File: config.mk
export PLATFORM = ihp-sg13g2
export DESIGN_NAME = chroma_stream_arbiter_flat
export DESIGN_NICKNAME = d
export VERILOG_FILES = /design/src/rtl/chroma_stream_arbiter_if.sv /design/src/rtl/chroma_stream_arbiter.sv /design/src/flat_wrapper.sv
export SDC_FILE = /design/constraint.sdc
export NUM_CORES = 1
export LEC_CHECK = 0
export BUFFER_PORTS_ARGS = -buffer_cell sg13g2_buf_2
export CAP_MARGIN = 20
export CELL_PAD_IN_SITES_DETAIL_PLACEMENT = 1
export CELL_PAD_IN_SITES_GLOBAL_PLACEMENT = 2
export CORE_ASPECT_RATIO = 0.6
export CORE_MARGIN = 20
export CORE_UTILIZATION = 35
export CTS_BUF_LIST = sg13g2_buf_16
export CTS_CLUSTER_DIAMETER = 120
export DETAILED_ROUTE_END_ITERATION = 6
export PLACE_DENSITY_LB_ADDON = 0.12
export SLEW_MARGIN = 40
export SYNTH_ARGS = -nofsm -noshare
export SYNTH_HDL_FRONTEND = slang
export SYNTH_SLANG_ARGS = --single-unit
File: constraint.sdc
create_clock -name clk -period 2.6 [get_ports clk]
set_input_delay 0.52 -clock clk [delete_from_list [all_inputs] [get_ports clk]]
set_output_delay 0.52 -clock clk [all_outputs]
set_load 0.02 [all_outputs]
File: src/rtl/chroma_stream_arbiter_if.sv
// Packed YUV422 stream channel shared by the decoder outputs and the chroma converter.
interface nasti_stream_channel #(
    parameter int DATA_W = 64
) ();
    logic [DATA_W-1:0]   t_data;
    logic [DATA_W/8-1:0] t_keep;
    logic                t_last;
    logic                t_valid;
    logic                t_ready;

    modport master (
        output t_data,
        output t_keep,
        output t_last,
        output t_valid,
        input  t_ready
    );

    modport slave (
        input  t_data,
        input  t_keep,
        input  t_last,
        input  t_valid,
        output t_ready
    );
endinterface

File: src/rtl/chroma_stream_arbiter.sv
// Packet-granular round-robin arbiter feeding one chroma converter from two YUV422 sources,
// with a single registered output stage so dst.t_ready reaches upstream through one gate level.
module chroma_stream_arbiter #(
    parameter int PKT_CNT_W = 16
) (
    input  logic                 clk,
    input  logic                 rst,
    nasti_stream_channel.slave   src0,
    nasti_stream_channel.slave   src1,
    nasti_stream_channel.master  dst,
    input  logic [1:0]           en,
    output logic [1:0]           grant,
    output logic                 busy,
    output logic [PKT_CNT_W-1:0] pkt_cnt0,
    output logic [PKT_CNT_W-1:0] pkt_cnt1
);

    localparam int DATA_W = 64;
    localparam int KEEP_W = DATA_W / 8;

    // One-hot owner encoding doubles as the registered grant output.
    typedef enum logic [1:0] {
        IDLE = 2'b00,
        OWN0 = 2'b01,
        OWN1 = 2'b10
    } state_t;

    state_t              state_reg;
    state_t              state_next;
    logic                rr_reg;
    logic                rr_next;
    logic [1:0]          state_bits;

    logic                dst_valid_reg;
    logic                dst_valid_next;
    logic [DATA_W-1:0]   dst_data_reg;
    logic [DATA_W-1:0]   dst_data_next;
    logic [KEEP_W-1:0]   dst_keep_reg;
    logic [KEEP_W-1:0]   dst_keep_next;
    logic                dst_last_reg;
    logic                dst_last_next;
    logic                dst_owner_reg;
    logic                dst_owner_next;

    logic [1:0]          src_valid;
    logic [1:0]          src_last;
    logic [DATA_W-1:0]   src_data [2];
    logic [KEEP_W-1:0]   src_keep [2];
    logic [1:0]          src_ready;
    logic [1:0]          src_hs;
    logic [1:0]          cand;

    logic                dst_free;
    logic                dst_hs;
    logic                beat_accept;
    logic                beat_src;

    assign src_valid   = {src1.t_valid, src0.t_valid};
    assign src_last    = {src1.t_last, src0.t_last};
    assign src_data[0] = src0.t_data;
    assign src_data[1] = src1.t_data;
    assign src_keep[0] = src0.t_keep;
    assign src_keep[1] = src1.t_keep;

    assign state_bits  = state_reg;
    assign dst_free    = !dst_valid_reg || dst.t_ready;
    assign dst_hs      = dst_valid_reg && dst.t_ready;

    genvar gi;
    generate
        for (gi = 0; gi < 2; gi++) begin : g_src
            logic [PKT_CNT_W-1:0] cnt_reg;

            assign src_ready[gi] = state_bits[gi] && dst_free;
            assign src_hs[gi]    = src_valid[gi] && src_ready[gi];
            assign cand[gi]      = src_valid[gi] && en[gi];

            // Count packets as they leave on dst, attributed by the owner tag of that beat.
            always_ff @(posedge clk or negedge rst) begin
                if (!rst) begin
                    cnt_reg <= '0;
                end else if (dst_hs && dst_last_reg && (dst_owner_reg == 1'(gi))) begin
                    cnt_reg <= cnt_reg + 1'b1;
                end
            end
        end
    endgenerate

    assign src0.t_ready = src_ready[0];
    assign src1.t_ready = src_ready[1];
    assign beat_accept  = |src_hs;
    assign beat_src     = src_hs[1];

    always_comb begin
        state_next = state_reg;
        rr_next    = rr_reg;
        case (state_reg)
            IDLE: begin
                if (cand == 2'b11) begin
                    state_next = rr_reg ? OWN1 : OWN0;
                end else if (cand[0]) begin
                    state_next = OWN0;
                end else if (cand[1]) begin
                    state_next = OWN1;
                end
            end
            OWN0: begin
                if (src_hs[0] && src_last[0]) begin
                    state_next = IDLE;
                    rr_next    = 1'b1;
                end
            end
            OWN1: begin
                if (src_hs[1] && src_last[1]) begin
                    state_next = IDLE;
                    rr_next    = 1'b0;
                end
            end
            default: begin
                state_next = IDLE;
            end
        endcase
    end

    // Output register: reload on every accepted beat, otherwise hold while stalled.
    always_comb begin
        dst_valid_next = dst_valid_reg;
        dst_data_next  = dst_data_reg;
        dst_keep_next  = dst_keep_reg;
        dst_last_next  = dst_last_reg;
        dst_owner_next = dst_owner_reg;
        if (beat_accept) begin
            dst_valid_next = 1'b1;
            dst_data_next  = src_data[beat_src];
            dst_keep_next  = src_keep[beat_src];
            dst_last_next  = src_last[beat_src];
            dst_owner_next = beat_src;
        end else if (dst.t_ready) begin
            dst_valid_next = 1'b0;
        end
    end

    always_ff @(posedge clk or negedge rst) begin
        if (!rst) begin
            state_reg     <= IDLE;
            rr_reg        <= 1'b0;
            dst_valid_reg <= 1'b0;
            dst_data_reg  <= '0;
            dst_keep_reg  <= '0;
            dst_last_reg  <= 1'b0;
            dst_owner_reg <= 1'b0;
        end else begin
            state_reg     <= state_next;
            rr_reg        <= rr_next;
            dst_valid_reg <= dst_valid_next;
            dst_data_reg  <= dst_data_next;
            dst_keep_reg  <= dst_keep_next;
            dst_last_reg  <= dst_last_next;
            dst_owner_reg <= dst_owner_next;
        end
    end

    assign dst.t_valid = dst_valid_reg;
    assign dst.t_data  = dst_data_reg;
    assign dst.t_keep  = dst_keep_reg;
    assign dst.t_last  = dst_last_reg;

    assign grant    = state_bits;
    assign busy     = (state_reg != IDLE) || dst_valid_reg;
    assign pkt_cnt0 = g_src[0].cnt_reg;
    assign pkt_cnt1 = g_src[1].cnt_reg;

endmodule

File: src/flat_wrapper.sv
// flat-port wrapper written by rule: the top's interface ports become plain ports
module chroma_stream_arbiter_flat 
#(
    parameter int PKT_CNT_W = 16
)
  (clk, rst, en, grant, busy, pkt_cnt0, pkt_cnt1, src0_t_data, src0_t_keep, src0_t_last, src0_t_valid, src0_t_ready, src1_t_data, src1_t_keep, src1_t_last, src1_t_valid, src1_t_ready, dst_t_data, dst_t_keep, dst_t_last, dst_t_valid, dst_t_ready);
  nasti_stream_channel src0_i ();
  nasti_stream_channel src1_i ();
  nasti_stream_channel dst_i ();
  input  logic clk;
  input  logic rst;
  input  logic [1:0] en;
  output logic [1:0] grant;
  output logic busy;
  output logic [PKT_CNT_W-1:0] pkt_cnt0;
  output logic [PKT_CNT_W-1:0] pkt_cnt1;
  input wire logic [$bits(src0_i.t_data)-1:0] src0_t_data;
  input wire logic [$bits(src0_i.t_keep)-1:0] src0_t_keep;
  input wire logic [$bits(src0_i.t_last)-1:0] src0_t_last;
  input wire logic [$bits(src0_i.t_valid)-1:0] src0_t_valid;
  output wire logic [$bits(src0_i.t_ready)-1:0] src0_t_ready;
  input wire logic [$bits(src1_i.t_data)-1:0] src1_t_data;
  input wire logic [$bits(src1_i.t_keep)-1:0] src1_t_keep;
  input wire logic [$bits(src1_i.t_last)-1:0] src1_t_last;
  input wire logic [$bits(src1_i.t_valid)-1:0] src1_t_valid;
  output wire logic [$bits(src1_i.t_ready)-1:0] src1_t_ready;
  output wire logic [$bits(dst_i.t_data)-1:0] dst_t_data;
  output wire logic [$bits(dst_i.t_keep)-1:0] dst_t_keep;
  output wire logic [$bits(dst_i.t_last)-1:0] dst_t_last;
  output wire logic [$bits(dst_i.t_valid)-1:0] dst_t_valid;
  input wire logic [$bits(dst_i.t_ready)-1:0] dst_t_ready;
  assign src0_i.t_data = src0_t_data;
  assign src0_i.t_keep = src0_t_keep;
  assign src0_i.t_last = src0_t_last;
  assign src0_i.t_valid = src0_t_valid;
  assign src0_t_ready = src0_i.t_ready;
  assign src1_i.t_data = src1_t_data;
  assign src1_i.t_keep = src1_t_keep;
  assign src1_i.t_last = src1_t_last;
  assign src1_i.t_valid = src1_t_valid;
  assign src1_t_ready = src1_i.t_ready;
  assign dst_t_data = dst_i.t_data;
  assign dst_t_keep = dst_i.t_keep;
  assign dst_t_last = dst_i.t_last;
  assign dst_t_valid = dst_i.t_valid;
  assign dst_i.t_ready = dst_t_ready;
  chroma_stream_arbiter #(.PKT_CNT_W(PKT_CNT_W)) u_core (.clk(clk), .rst(rst), .src0(src0_i), .src1(src1_i), .dst(dst_i), .en(en), .grant(grant), .busy(busy), .pkt_cnt0(pkt_cnt0), .pkt_cnt1(pkt_cnt1));
endmodule
Yosys cells after proc, flatten, opt, wreduce, memory -nomap -nowiden
Cells that the tools add are included.
{ "classes": {"add_sub_neg": 2, "magnitude_cmp": 2, "eq_ne": 6, "n_mux": 20, "bitwise_logic": 2, "reduce_logical": 22} }
{ "op_table": {"columns": ["cell", "n"], "rows": [
  ["$mux 64", 3],
  ["$add 16x1->16 const B", 2],
  ["$mux 8", 3],
  ["$logic_and 1x1->1", 12],
  ["$mux 2", 6],
  ["$mux 1", 6],
  ["$pmux 2 s3", 1],
  ["$reduce_and 3->1", 2],
  ["$reduce_bool 2->1", 3],
  ["$eq 2x2->1 const B", 2],
  ["$ne 2x1->1 const B", 2],
  ["$ne 4x1->1 const B", 1],
  ["$eq 2x1->1 const B", 1],
  ["$ge 2x2->1 const B", 1],
  ["$logic_not 2->1", 1],
  ["$logic_or 1x1->1", 2],
  ["$lt 1x2->1 const B", 1],
  ["$not 1->2", 1],
  ["$pmux 1 s2", 1],
  ["$reduce_or 2->1", 1],
  ["$logic_not 1->1", 1],
  ["$not 1->1", 1]
]} }
{ "word_totals": {"regBits": 110, "inputBits": 153, "out_inout_bits": 111, "wordCells": 63} }

Longest topological paths before layout
Gate-level depths: netlist of the first run.
{ "logic_depth": {"ltp_word": 8, "depth_mapped": 7, "depth_no_buf": 4} }

Least setup slack after synthesis of the first run
Ideal clock, no wire load.
{ "synth_path": {"path_kind": "input-to-reg", "from": "input dst_t_ready", "to": "register u_core.dst_data_reg[39] (netlist: u_core.dst.t_data[39])", "setup_time_ps": 122, "arrival_ps": 1246, "required_ps": 2478, "slack_ps": 1232, "path_stages": 6, "path_buffers": 2, "cell_sequence": "nand2b_2 and2_1 nand2_2 buf_8 buf_2 mux2_1"} }
{ "synth_between": {"elab_chain_len": 7, "elab_cells_between_ends": 10, "cone_classes": "3 x mux; 1 x bitwise; 6 x reduce/logical"} }
{ "synth_lines": {"columns": ["element", "line", "source"], "rows": [
  ["start, declared", "flat_wrapper.sv:31", "input wire logic [$bits(dst_i.t_ready)-1:0] dst_t_ready;"],
  ["$logic_or 1x1->1 *", "chroma_stream_arbiter.sv:66", "assign dst_free = !dst_valid_reg || dst.t_ready;"],
  ["$logic_and 1x1->1 *", "chroma_stream_arbiter.sv:74", "assign src_ready[gi] = state_bits[gi] && dst_free;"],
  ["net src1_t_ready", "flat_wrapper.sv:26", "output wire logic [$bits(src1_i.t_ready)-1:0] src1_t_ready;"],
  ["$logic_and 1x1->1 *", "chroma_stream_arbiter.sv:75", "assign src_hs[gi] = src_valid[gi] && src_ready[gi];"],
  ["$not 1->2 (not written as such)", "chroma_stream_arbiter.sv:134", "dst_data_next = src_data[beat_src];"],
  ["$mux 64 (not written as such) (3 in a row)", "chroma_stream_arbiter.sv:134", null],
  ["end signal, assigned", "chroma_stream_arbiter.sv:156", "dst_data_reg <= dst_data_next;"],
  ["end, declared", "chroma_stream_arbiter.sv:36", "logic [DATA_W-1:0] dst_data_reg;"]
]} }
Mark *: on every way through the listed nets, which the timed path passes. The rest lies on a longest branch. The select of a mux whose other input is x is not followed.
A chain may end at the register's enable or synchronous reset.

Worst setup path after layout of the first run
{ "layout_path": {"from": "input dst_t_ready", "to": "register u_core.dst_data_reg[58] (netlist: u_core.dst.t_data[58])"} }
{ "layout_between": {"elab_chain_len": 7, "elab_cells_between_ends": 10, "cone_classes": "3 x mux; 1 x bitwise; 6 x reduce/logical"} }
{ "layout_lines": {"columns": ["element", "line"], "rows": [
  ["$logic_or 1x1->1 *", "chroma_stream_arbiter.sv:66"],
  ["$logic_and 1x1->1", "chroma_stream_arbiter.sv:74"],
  ["$logic_and 1x1->1", "chroma_stream_arbiter.sv:75"],
  ["$not 1->2 (not written as such)", "chroma_stream_arbiter.sv:134"],
  ["$mux 64 (not written as such) (3 in a row)", "chroma_stream_arbiter.sv:134"]
]} }
Every way passes the cells marked *; elsewhere a longest branch is shown, timed or not. The select of a mux whose other input is x is not followed.

==> results.md, run 1 <==
* Max-fanout violation count at 1
* Vias at 3923
* Post CTS Setup Buffer Count at 0
* Cts-stage hold buffer count at 0
* Final Hold Vio Count at 0
* I/O Pins at 264
* Setup crit end: u_core.dst.t_data[58]
* HPWL Detailed at 21500 um
* FILL cells at 1678
* Post-route clock skew at 0.00373 ns
* Arr. time, crit path at 1.70 ns
* Initial Util at 36.0%
* Critical path peak fanout at 7
* Post-synthesis cell type count at 25
* FMAX at 621 MHz
* Share of layout cells above drive strength 1 at 42.3%
* Post-synthesis sequential area ratio at 56.4%
* CTS tree: done
* Placer Congestion at 0.593
* Reg2reg path depth at 5
* HP Start: u_core.pkt_cnt1[7]
* Placed cell count at 669
* Row cnt at 33
* Avg Inst Size Synth at 25.0 sq um
* Tap cells at 0
* Post-Syn Nets at 535
* Post-Syn Instances at 382
* Routed len/inst at 37.1 um
* Setup tns final at 0 ns
* Floorplan die width at 253 um
* Metal3 global-route usage at 12.4%
* Post-CTS resize count at 0
* CTS Root Cell: buf_16
* Drt drc at 0
* Measured slew at the worst slew-check pin at 0.333 ns
* Leak Pwr at 911 nW
* Internal reg-to-reg setup slack at 1.13 ns
* Vias per cell at 5.70
* Most frequent cells in the layout: buf_2 (267), mux2_1 (145), dfrbpq_1 (110)
* # nets final at 841
* WS Path Type: in -> reg
* #FFs+latches synth at 110
* Metal4 Use GR at 0%
* Clk slew on worst S/H paths at 0.03 ns
* Skew-Pair Late Insertion Delay at 0.21 ns
* CTS buffer count at 17
* Metal3 wire length at 10900 um
* Final Setup Violations at 0
* Metal2 GRT Util at 19.8%
* Most Crowded Layer GR: Metal2
* Die height at 168 um
* MaxCap Viol Count at 0
* Violated checks: fanout limit
* Max-slew violation count at 0
* Syn. warnings at 1
* Run status: finished, violations left
* Worst setup EP type: register
* WL Metal4 at 76 um
* Final ANT Viol Nets at 0
* Metal2 Wirelength at 14500 um
* Crit start category: input pin
* Synthesized area at 9560 sq um
* First-pass GRT wire length at 37000 um
* Routed wire length at 25500 um
* CP required at 2.70 ns
* RSZ-0062 raised after global routing: false
* Port Buffers at 263
* Min-delay worst type: reg -> reg
* Power density cells at 558 nW/um^2
* First-iteration detailed-routing DRC count at 113
* GRT Total Usage at 7.84%
* ANT cells at 0
* CTS Sinks at 110
* Die area at 42600 sq um
* Worst R2R End: u_core.pkt_cnt0[15]
* Max reg flops at 64
* Area growth syn-to-layout at 33.0%
* Post-Layout Cell Count at 688
* Initial antenna violation count at 0
* Final Critical Period at 1.61 ns
* Worst vdd ir at 5510 uV
* Grt ovf at 0
* DR pass1 iterations at 4
* Most common library cell in the layout ignoring fill and taps: buf_2
* Post-Route Utilization at 47.8%
* Core area at 26600 sq um
* Clk buf depth at 2
* Vias in the first global route at 4566
* Largest net degree at the start of global routing at 17
* Final worst-path cycle share at 61.9%
* Reg2reg start: u_core.dst.t_valid
* H-tree depth at 4
* Worst Setup SP: dst_t_ready
* Worst rel slew slack at 86.7%
## power by group
| group | total [W] | switching, W | internal (W) |
|---|---|---|---|
| logic | 0.00221 | 0.00101 | 0.00121 |
| clock network | 0.00143 | 0.000482 | 0.000946 |
| registers | 0.00346 | 0.000270 | 0.00319 |
## synth_stat cells
cell type    n  area, sq um
a21o_1       3         38.1
a21oi_1      2         18.1
a221oi_1     2         29.0
and2_1       6         54.4
and3_1       5         63.5
and4_1       1         14.5
buf_1        1         7.26
buf_2        5         45.4
buf_4        6         87.1
buf_8        9          212
dfrbpq_1   110         5390
inv_1        6         32.7
mux2_1     145         2630
nand2_1     13         94.3
nand2_2      1         10.9
nand2b_2     1         14.5
nand3_1     15          136
nand4_1      9         98.0
nor2_1       4         29.0
nor3_1       2         18.1
nor3_2       1         16.3
nor4_2       2         43.5
or3_2        1         14.5
xnor2_1     25          363
xor2_1       7          102
## worst max-delay path, cell delays in order
cell and delay [ns]:
buf_2 0.06, nand2b_2 0.11, nand3_1 0.30, buf_1 0.22, buf_1 0.21, mux2_1 0.17
mux2_1 0.11
## worst min-delay path by stage
| stage | slack [ns] | cells after the start | to |
|---|---|---|---|
| finish | 0.28 | 1 | u_core.pkt_cnt1[7] |
| global route | 0.30 | 1 | u_core.pkt_cnt1[15] |
| CTS | 0.29 | 1 | u_core.pkt_cnt1[7] |
| detailed placement | 0.27 | 1 | u_core.pkt_cnt1[15] |
| global placement | 0.27 | 1 | u_core.pkt_cnt1[15] |
| floorplan | 0.28 | 2 | u_core.rr_reg |
## through the flow
step | hold WS (ns) | worst slack [ns] | area (sq um) | power, W
2_1_floorplan | 0.276 | 1.23 | 9560 | 0.00489
3_3_place_gp | 0.269 | 0.782 | 11900 | 0.00568
3_5_place_dp | 0.273 | 0.738 | 11900 | 0.00572
4_1_cts | 0.293 | 0.959 | 12700 | 0.00718
5_1_grt | 0.297 | 0.889 | 12700 | 0.00741
6_report | 0.285 | 0.991 | 12700 | 0.00710
## layout make-up
type / count / area [sq um] / share of cell area (%)
clock inverters: 2 / 10.9 / 0.0856
multi-input cells: 245 / 3790 / 29.8
inverters: 6 / 32.7 / 0.257
repair buffers: 308 / 2730 / 21.4
flip-flops and latches: 110 / 5390 / 42.4
clock buffers: 17 / 771 / 6.06
## cell families (layout without fill, tap and decap cells)
| kind of cell | after synthesis | in the layout | synth area share (%) |
|---|---|---|---|
| muxes | 145 | 145 | 27.5 |
| DFF | 110 | 110 | 56.4 |
| and+or+nand+nor | 61 | 61 | 6.36 |
| xor gates and xnor gates | 32 | 32 | 4.86 |
| buffers and inverters | 27 | 333 | 4.02 |
| AOI/OAI and AO/OA | 7 | 7 | 0.892 |
## layer usage
layer,part of all wire [%],up-vias
Metal1,-,2063
Metal2,57,1844
Metal3,43,16
Metal4,0.30,0
Metal5,0,-
(Power assumes the default switching activity.)
==> inputs of run 2 (changes only) <==
- CORE_UTILIZATION: 35 -> 29
- clock period: 2.6 -> 1.3 ns (I/O delays scaled with it)
==> results.md, run 2 (synthesis gave the netlist of run 1 again) <==
* Crit start category: register
* Skew-Pair Late Insertion Delay at 0.22 ns (about the same)
* Post CTS Setup Buffer Count at 0 (unchanged)
* Setup tns final at 0 ns (unchanged)
* Max-slew violation count at 0 (unchanged)
* Area growth syn-to-layout at 36.0%
* Clk buf depth at 2 (unchanged)
* I/O Pins at 264 (unchanged)
* Metal2 Wirelength at 15400 um (+6.4%)
* Row cnt at 36 (+9.1%)
* H-tree depth at 4 (unchanged)
* Initial Util at 30.0% (-6.0 points)
* CTS Sinks at 110 (unchanged)
* Internal reg-to-reg setup slack at 0.17 ns (-0.96 ns)
* Post-Layout Cell Count at 703 (+2.2%)
* Share of layout cells above drive strength 1 at 45.5% (+3.2 points)
* # nets final at 856 (+1.8%)
* Final ANT Viol Nets at 0 (unchanged)
* Cts-stage hold buffer count at 0 (unchanged)
* CP required at 1.39 ns (-1.31 ns)
* Reg2reg start: u_core.dst.t_valid
* HPWL Detailed at 22800 um (+6.2%)
* Drt drc at 0 (unchanged)
* Largest net degree at the start of global routing at 17 (unchanged)
* Port Buffers at 263 (unchanged)
* Worst Hold Slack at 0.237 ns (-0.0481 ns)
* FMAX at 881 MHz
* CTS tree: done
* Vias per cell at 5.64 (-1.1%)
* WS Path Type: reg -> reg
* First-pass GRT wire length at 39200 um (+6.0%)
* Final Hold Vio Count at 0 (unchanged)
* Routed len/inst at 38.5 um (+3.8%)
* Placed cell count at 684 (+2.2%)
* Placer Congestion at 0.585 (-1.3%)
* Post-CTS resize count at 0 (unchanged)
* Routed wire length at 27100 um (+6.1%)
* Grt ovf at 0 (unchanged)
* HP Start: src1_t_data[50]
* Initial antenna violation count at 0 (unchanged)
* Worst Setup SP: u_core.dst.t_valid
* DR pass1 iterations at 4 (unchanged)
* Post-route clock skew at 0.00746 ns (+0.00373 ns)
* MaxCap Viol Count at 0 (unchanged)
* Metal3 wire length at 11600 um (+5.7%)
* RSZ-0062 raised after global routing: false
* Final Setup Violations at 0 (unchanged)
* Final Critical Period at 1.13 ns
* Max-fanout violation count at 1 (unchanged)
* Tap cells at 0 (unchanged)
* Run status: finished, violations left
* Most frequent cells in the layout: buf_2 (281), mux2_1 (145), dfrbpq_1 (109)
* Max reg flops at 64 (unchanged)
* Vias at 3964 (+1.0%)
* Floorplan die width at 274 um (+8.3%)
* Violated checks: fanout limit
* Critical path peak fanout at 6 (-1)
* Worst rel slew slack at 90.9% (+4.2 points)
* Power density cells at 1110 nW/um^2 (+98%)
* Worst setup EP type: register
* GRT Total Usage at 7.13% (-0.71 points)
* Die height at 181 um (+7.5%)
* Arr. time, crit path at 1.23 ns (-0.47 ns)
* Die area at 49600 sq um (+16%)
* Min-delay worst type: in -> reg
* Final worst-path cycle share at 87.3%
* WL Metal4 at 77 um (+1.3%)
* Most common library cell in the layout ignoring fill and taps: buf_2
* First-iteration detailed-routing DRC count at 117 (+3.5%)
* Leak Pwr at 1230 nW (+35%)
* ANT cells at 0 (unchanged)
* Measured slew at the worst slew-check pin at 0.227 ns (-0.106 ns)
* Core area at 31900 sq um (+20%)
* Clk slew on worst S/H paths at 0.03 ns (about the same)
* CTS Root Cell: buf_16
* Vias in the first global route at 4702 (+3.0%)
* Worst vdd ir at 8520 uV (+55%)
* CTS buffer count at 17 (unchanged)
[run 2: worst paths after layout]
kind / to / depth (start not counted)
hold reg to reg: u_core.pkt_cnt1[15] / 1
max in group asynchronous: u_core.pkt_cnt1[15] / 3
hold / removal: u_core.dst.t_data[50] / 2
setup reg to reg: u_core.pkt_cnt0[14] / 6
min in group asynchronous: u_core.dst.t_valid / 2
setup / recovery: u_core.pkt_cnt0[14] / 6
[run 2: worst max-delay path: stages (launching register included)]
cell and delay [ns]:
dfrbpq_2 0.22, nand3_1 0.10, buf_4 0.11, nor4_2 0.15
buf_2 0.14, nand4_1 0.17, xnor2_1 0.12
[run 2: area by class of cell]
cell class / count / area [sq um]
Sequential cell: 110 / 5390
Timing Repair Buffer: 323 / 3010
Multi-Input combinational cell: 245 / 3790
Clock buffer: 17 / 771
Fill cell: 2104 / 18900
Clock inverter: 2 / 10.9
Inverter: 6 / 32.7
[run 2: where the power goes]
part / switching, W / internal (W)
Sequential: 0.000544 / 0.00638
Clock: 0.000988 / 0.00189
Combinational: 0.00205 / 0.00254
Total: 0.00359 / 0.0108
[run 2: metal layers]
layer | global-route usage, % | vias to the layer above | share of wire, %
Metal4 | 0 | 0 | 0.28
Metal3 | 11.2 | 18 | 43
Metal5 | 0 | - | 0
Metal1 | - | 2087 | -
Metal2 | 18.0 | 1859 | 57
[run 2: stage by stage]
step | util (%) | total power [W] | instance area (sq um) | worst slack, ns
floorplan | - | 0.00978 | 9560 | 0.190
global placement | 38.3 | 0.0116 | 12200 | -0.0127
detailed placement | 38.3 | 0.0116 | 12200 | -0.0328
CTS | 40.8 | 0.0146 | 13000 | 0.0399
global route | 40.8 | 0.0151 | 13000 | 0.0500
finish | 40.8 | 0.0144 | 13000 | 0.165
==> inputs of run 3 (changes only) <==
- CTS_BUF_LIST: sg13g2_buf_16 -> sg13g2_buf_8 sg13g2_buf_16
==> results.md, run 3 (synthesis gave the netlist of run 1 again) <==
* Run status: finished, violations left
* Violated checks: fanout limit
* DR pass1 iterations at 4 (unchanged)
* Final Hold Vio Count at 0 (unchanged)
* Arr. time, crit path at 0.91 ns (-0.32 ns)
* Final Critical Period at 1.17 ns (+0.0388 ns)
* Grt ovf at 0 (unchanged)
* Most common library cell in the layout ignoring fill and taps: buf_2
* Worst Hold Slack at 0.156 ns (-0.0804 ns)
* Routed wire length at 27000 um (-0.27%)
* Measured slew at the worst slew-check pin at 0.227 ns (-0.00000548 ns)
* Share of layout cells above drive strength 1 at 45.1% (-0.43 points)
* Internal power at 0.0108 W (-0.55%)
* Initial Util at 30.0% (unchanged)
* ANT cells at 0 (unchanged)
* CTS tree: done
* Pre-CTS setup slack at -0.0328 ns (unchanged)
* Worst rel slew slack at 90.9% (about the same)
* Vias in the first global route at 4704 (+0.043%)
* Largest net degree at the start of global routing at 17 (unchanged)
* Critical path peak fanout at 5 (-1)
* Cts-stage hold buffer count at 0 (unchanged)
* Post-Route Utilization at 40.7% (-0.10 points)
* Reg2reg path depth at 6 (unchanged)
* Crit start category: register
* Worst setup EP type: output pin
* Initial antenna violation count at 0 (unchanged)
* I/O Pins at 264 (unchanged)
* Switch share at 25.0% (+0.12 points)
* Max reg flops at 64 (unchanged)
* RSZ-0062 raised after global routing: false
* Vias per cell at 5.65 (+0.13%)
* Clk buf depth at 2 (unchanged)
* MaxCap Viol Count at 0 (unchanged)
* Leak Pwr at 1230 nW (+0.11%)
* Clk slew on worst S/H paths at 0.03 ns (about the same)
* Worst vdd ir at 8510 uV (about the same)
* Placer Congestion at 0.585 (unchanged)
* CTS Root Cell: buf_8
* Placed cell count at 684 (unchanged)
* First-pass GRT wire length at 39200 um (about the same)
* GRT Total Usage at 7.13% (about the same)
* HPWL Detailed at 22800 um (unchanged)
* Post-route clock skew at 0.00453 ns (-0.00293 ns)
* CTS buffer count at 17 (unchanged)
* Switching pwr at 0.00359 W (about the same)
* Post-Layout Cell Count at 703 (unchanged)
* Floorplan die width at 274 um (unchanged)
* Min-delay worst type: in -> reg
* Port Buffers at 263 (unchanged)
* Skew-Pair Late Insertion Delay at 0.29 ns (+0.07 ns)
* Die height at 181 um (unchanged)
* Die area at 49600 sq um (unchanged)
* First-iteration detailed-routing DRC count at 118 (+0.85%)
* Most frequent cells in the layout: buf_2 (279), mux2_1 (145), dfrbpq_1 (109)
* CTS Sinks at 110 (unchanged)
* Flop pwr share at 48.2% (about the same)
* CP required at 1.04 ns (-0.35 ns)
* Final ANT Viol Nets at 0 (unchanged)
* FILL cells at 2106 (+0.095%)
* Row cnt at 36 (unchanged)
* Routed len/inst at 38.4 um (-0.27%)
* Tot Pwr at 0.0143 W (-0.39%)
* Hold path cells at 2 (unchanged)
* Post CTS Setup Buffer Count at 0 (unchanged)
* Vias at 3969 (+0.13%)
* Power density cells at 1110 nW/um^2 (-0.14%)
* # nets final at 856 (unchanged)
* Final worst-path cycle share at 90.3% (+3.0 points)
* Tap cells at 0 (unchanged)
* FMAX at 852 MHz (-3.3%)
* Worst Setup Slack, final at 0.126 ns (-0.0388 ns)
* Drt drc at 0 (unchanged)
* H-tree depth at 4 (unchanged)
* Core area at 31900 sq um (unchanged)
* Area growth syn-to-layout at 35.6%
* Max-fanout violation count at 1 (unchanged)
* Max-slew violation count at 0 (unchanged)
* Final Setup Violations at 0 (unchanged)
* Clock power frac at 19.8% (-0.2 points)
* Comb pwr share at 32.0% (about the same)
* WS Path Type: reg -> out
-- run 3: through the flow --
stage               TNS, ns  cell area [sq um]
floorplan                 0               9560
global placement     -0.111              12200
detailed placement   -0.624              12200
CTS                       0              13000
global route              0              13000
finish                    0              13000
-- run 3: worst max-delay path, cell delays in order, from the launching register on --
cell	delay, ns
dfrbpq_2	0.22
nand2b_2	0.10
buf_1	0.10
and2_1	0.10
buf_2	0.11
-- run 3: path summary, 6_finish.rpt --
path	start	endpoint	slack, ns
worst min-delay path	src1_t_keep[1]	u_core.dst.t_keep[1]	0.16
worst min register to register	u_core.pkt_cnt1[15]	u_core.pkt_cnt1[15]	0.28
min in group asynchronous	rst	u_core.dst.t_valid	0.35
worst max-delay path	u_core.dst.t_valid	src0_t_ready	0.13
max in group asynchronous	rst	u_core.pkt_cnt1[15]	0.59
worst max register to register	u_core.dst.t_valid	u_core.pkt_cnt0[14]	0.13
-- run 3: per-layer routing --
| metal | wire length, um | track usage, % | vias up |
|---|---|---|---|
| Metal1 | - | - | 2087 |
| Metal2 | 15300 | 18.1 | 1866 |
| Metal3 | 11600 | 11.2 | 16 |
| Metal4 | 102 | 0 | 0 |
| Metal5 | 0 | 0 | - |
-- run 3: power by group through the flow --
| stage | logic, W | registers (W) | clock network (W) |
|---|---|---|---|
| CTS | 0.00469 | 0.00695 | 0.00292 |
| global route | 0.00494 | 0.00706 | 0.00302 |
| detailed placement | 0.00468 | 0.00697 | 0 |
| global placement | 0.00458 | 0.00698 | 0 |
| floorplan | 0.00226 | 0.00752 | 0 |
| finish | 0.00458 | 0.00692 | 0.00284 |
-- run 3: what timing repair did --
| item | 4_1_cts | 5_1_grt |
|---|---|---|
| setup endpoints to repair | 0 | 8 |
| hold endpoints to repair | 0 | 0 |
| resized for setup | 0 | 1 |
-- run 3: final cells by class --
cell class / count / area, sq um / area share [%]
sequential: 110 / 5390 / 41.6
inverter: 6 / 32.7 / 0.252
clock inverter: 2 / 10.9 / 0.0839
multi-input combinational: 245 / 3790 / 29.2
clock buffer: 17 / 749 / 5.78
timing repair buffer: 323 / 3000 / 23.1
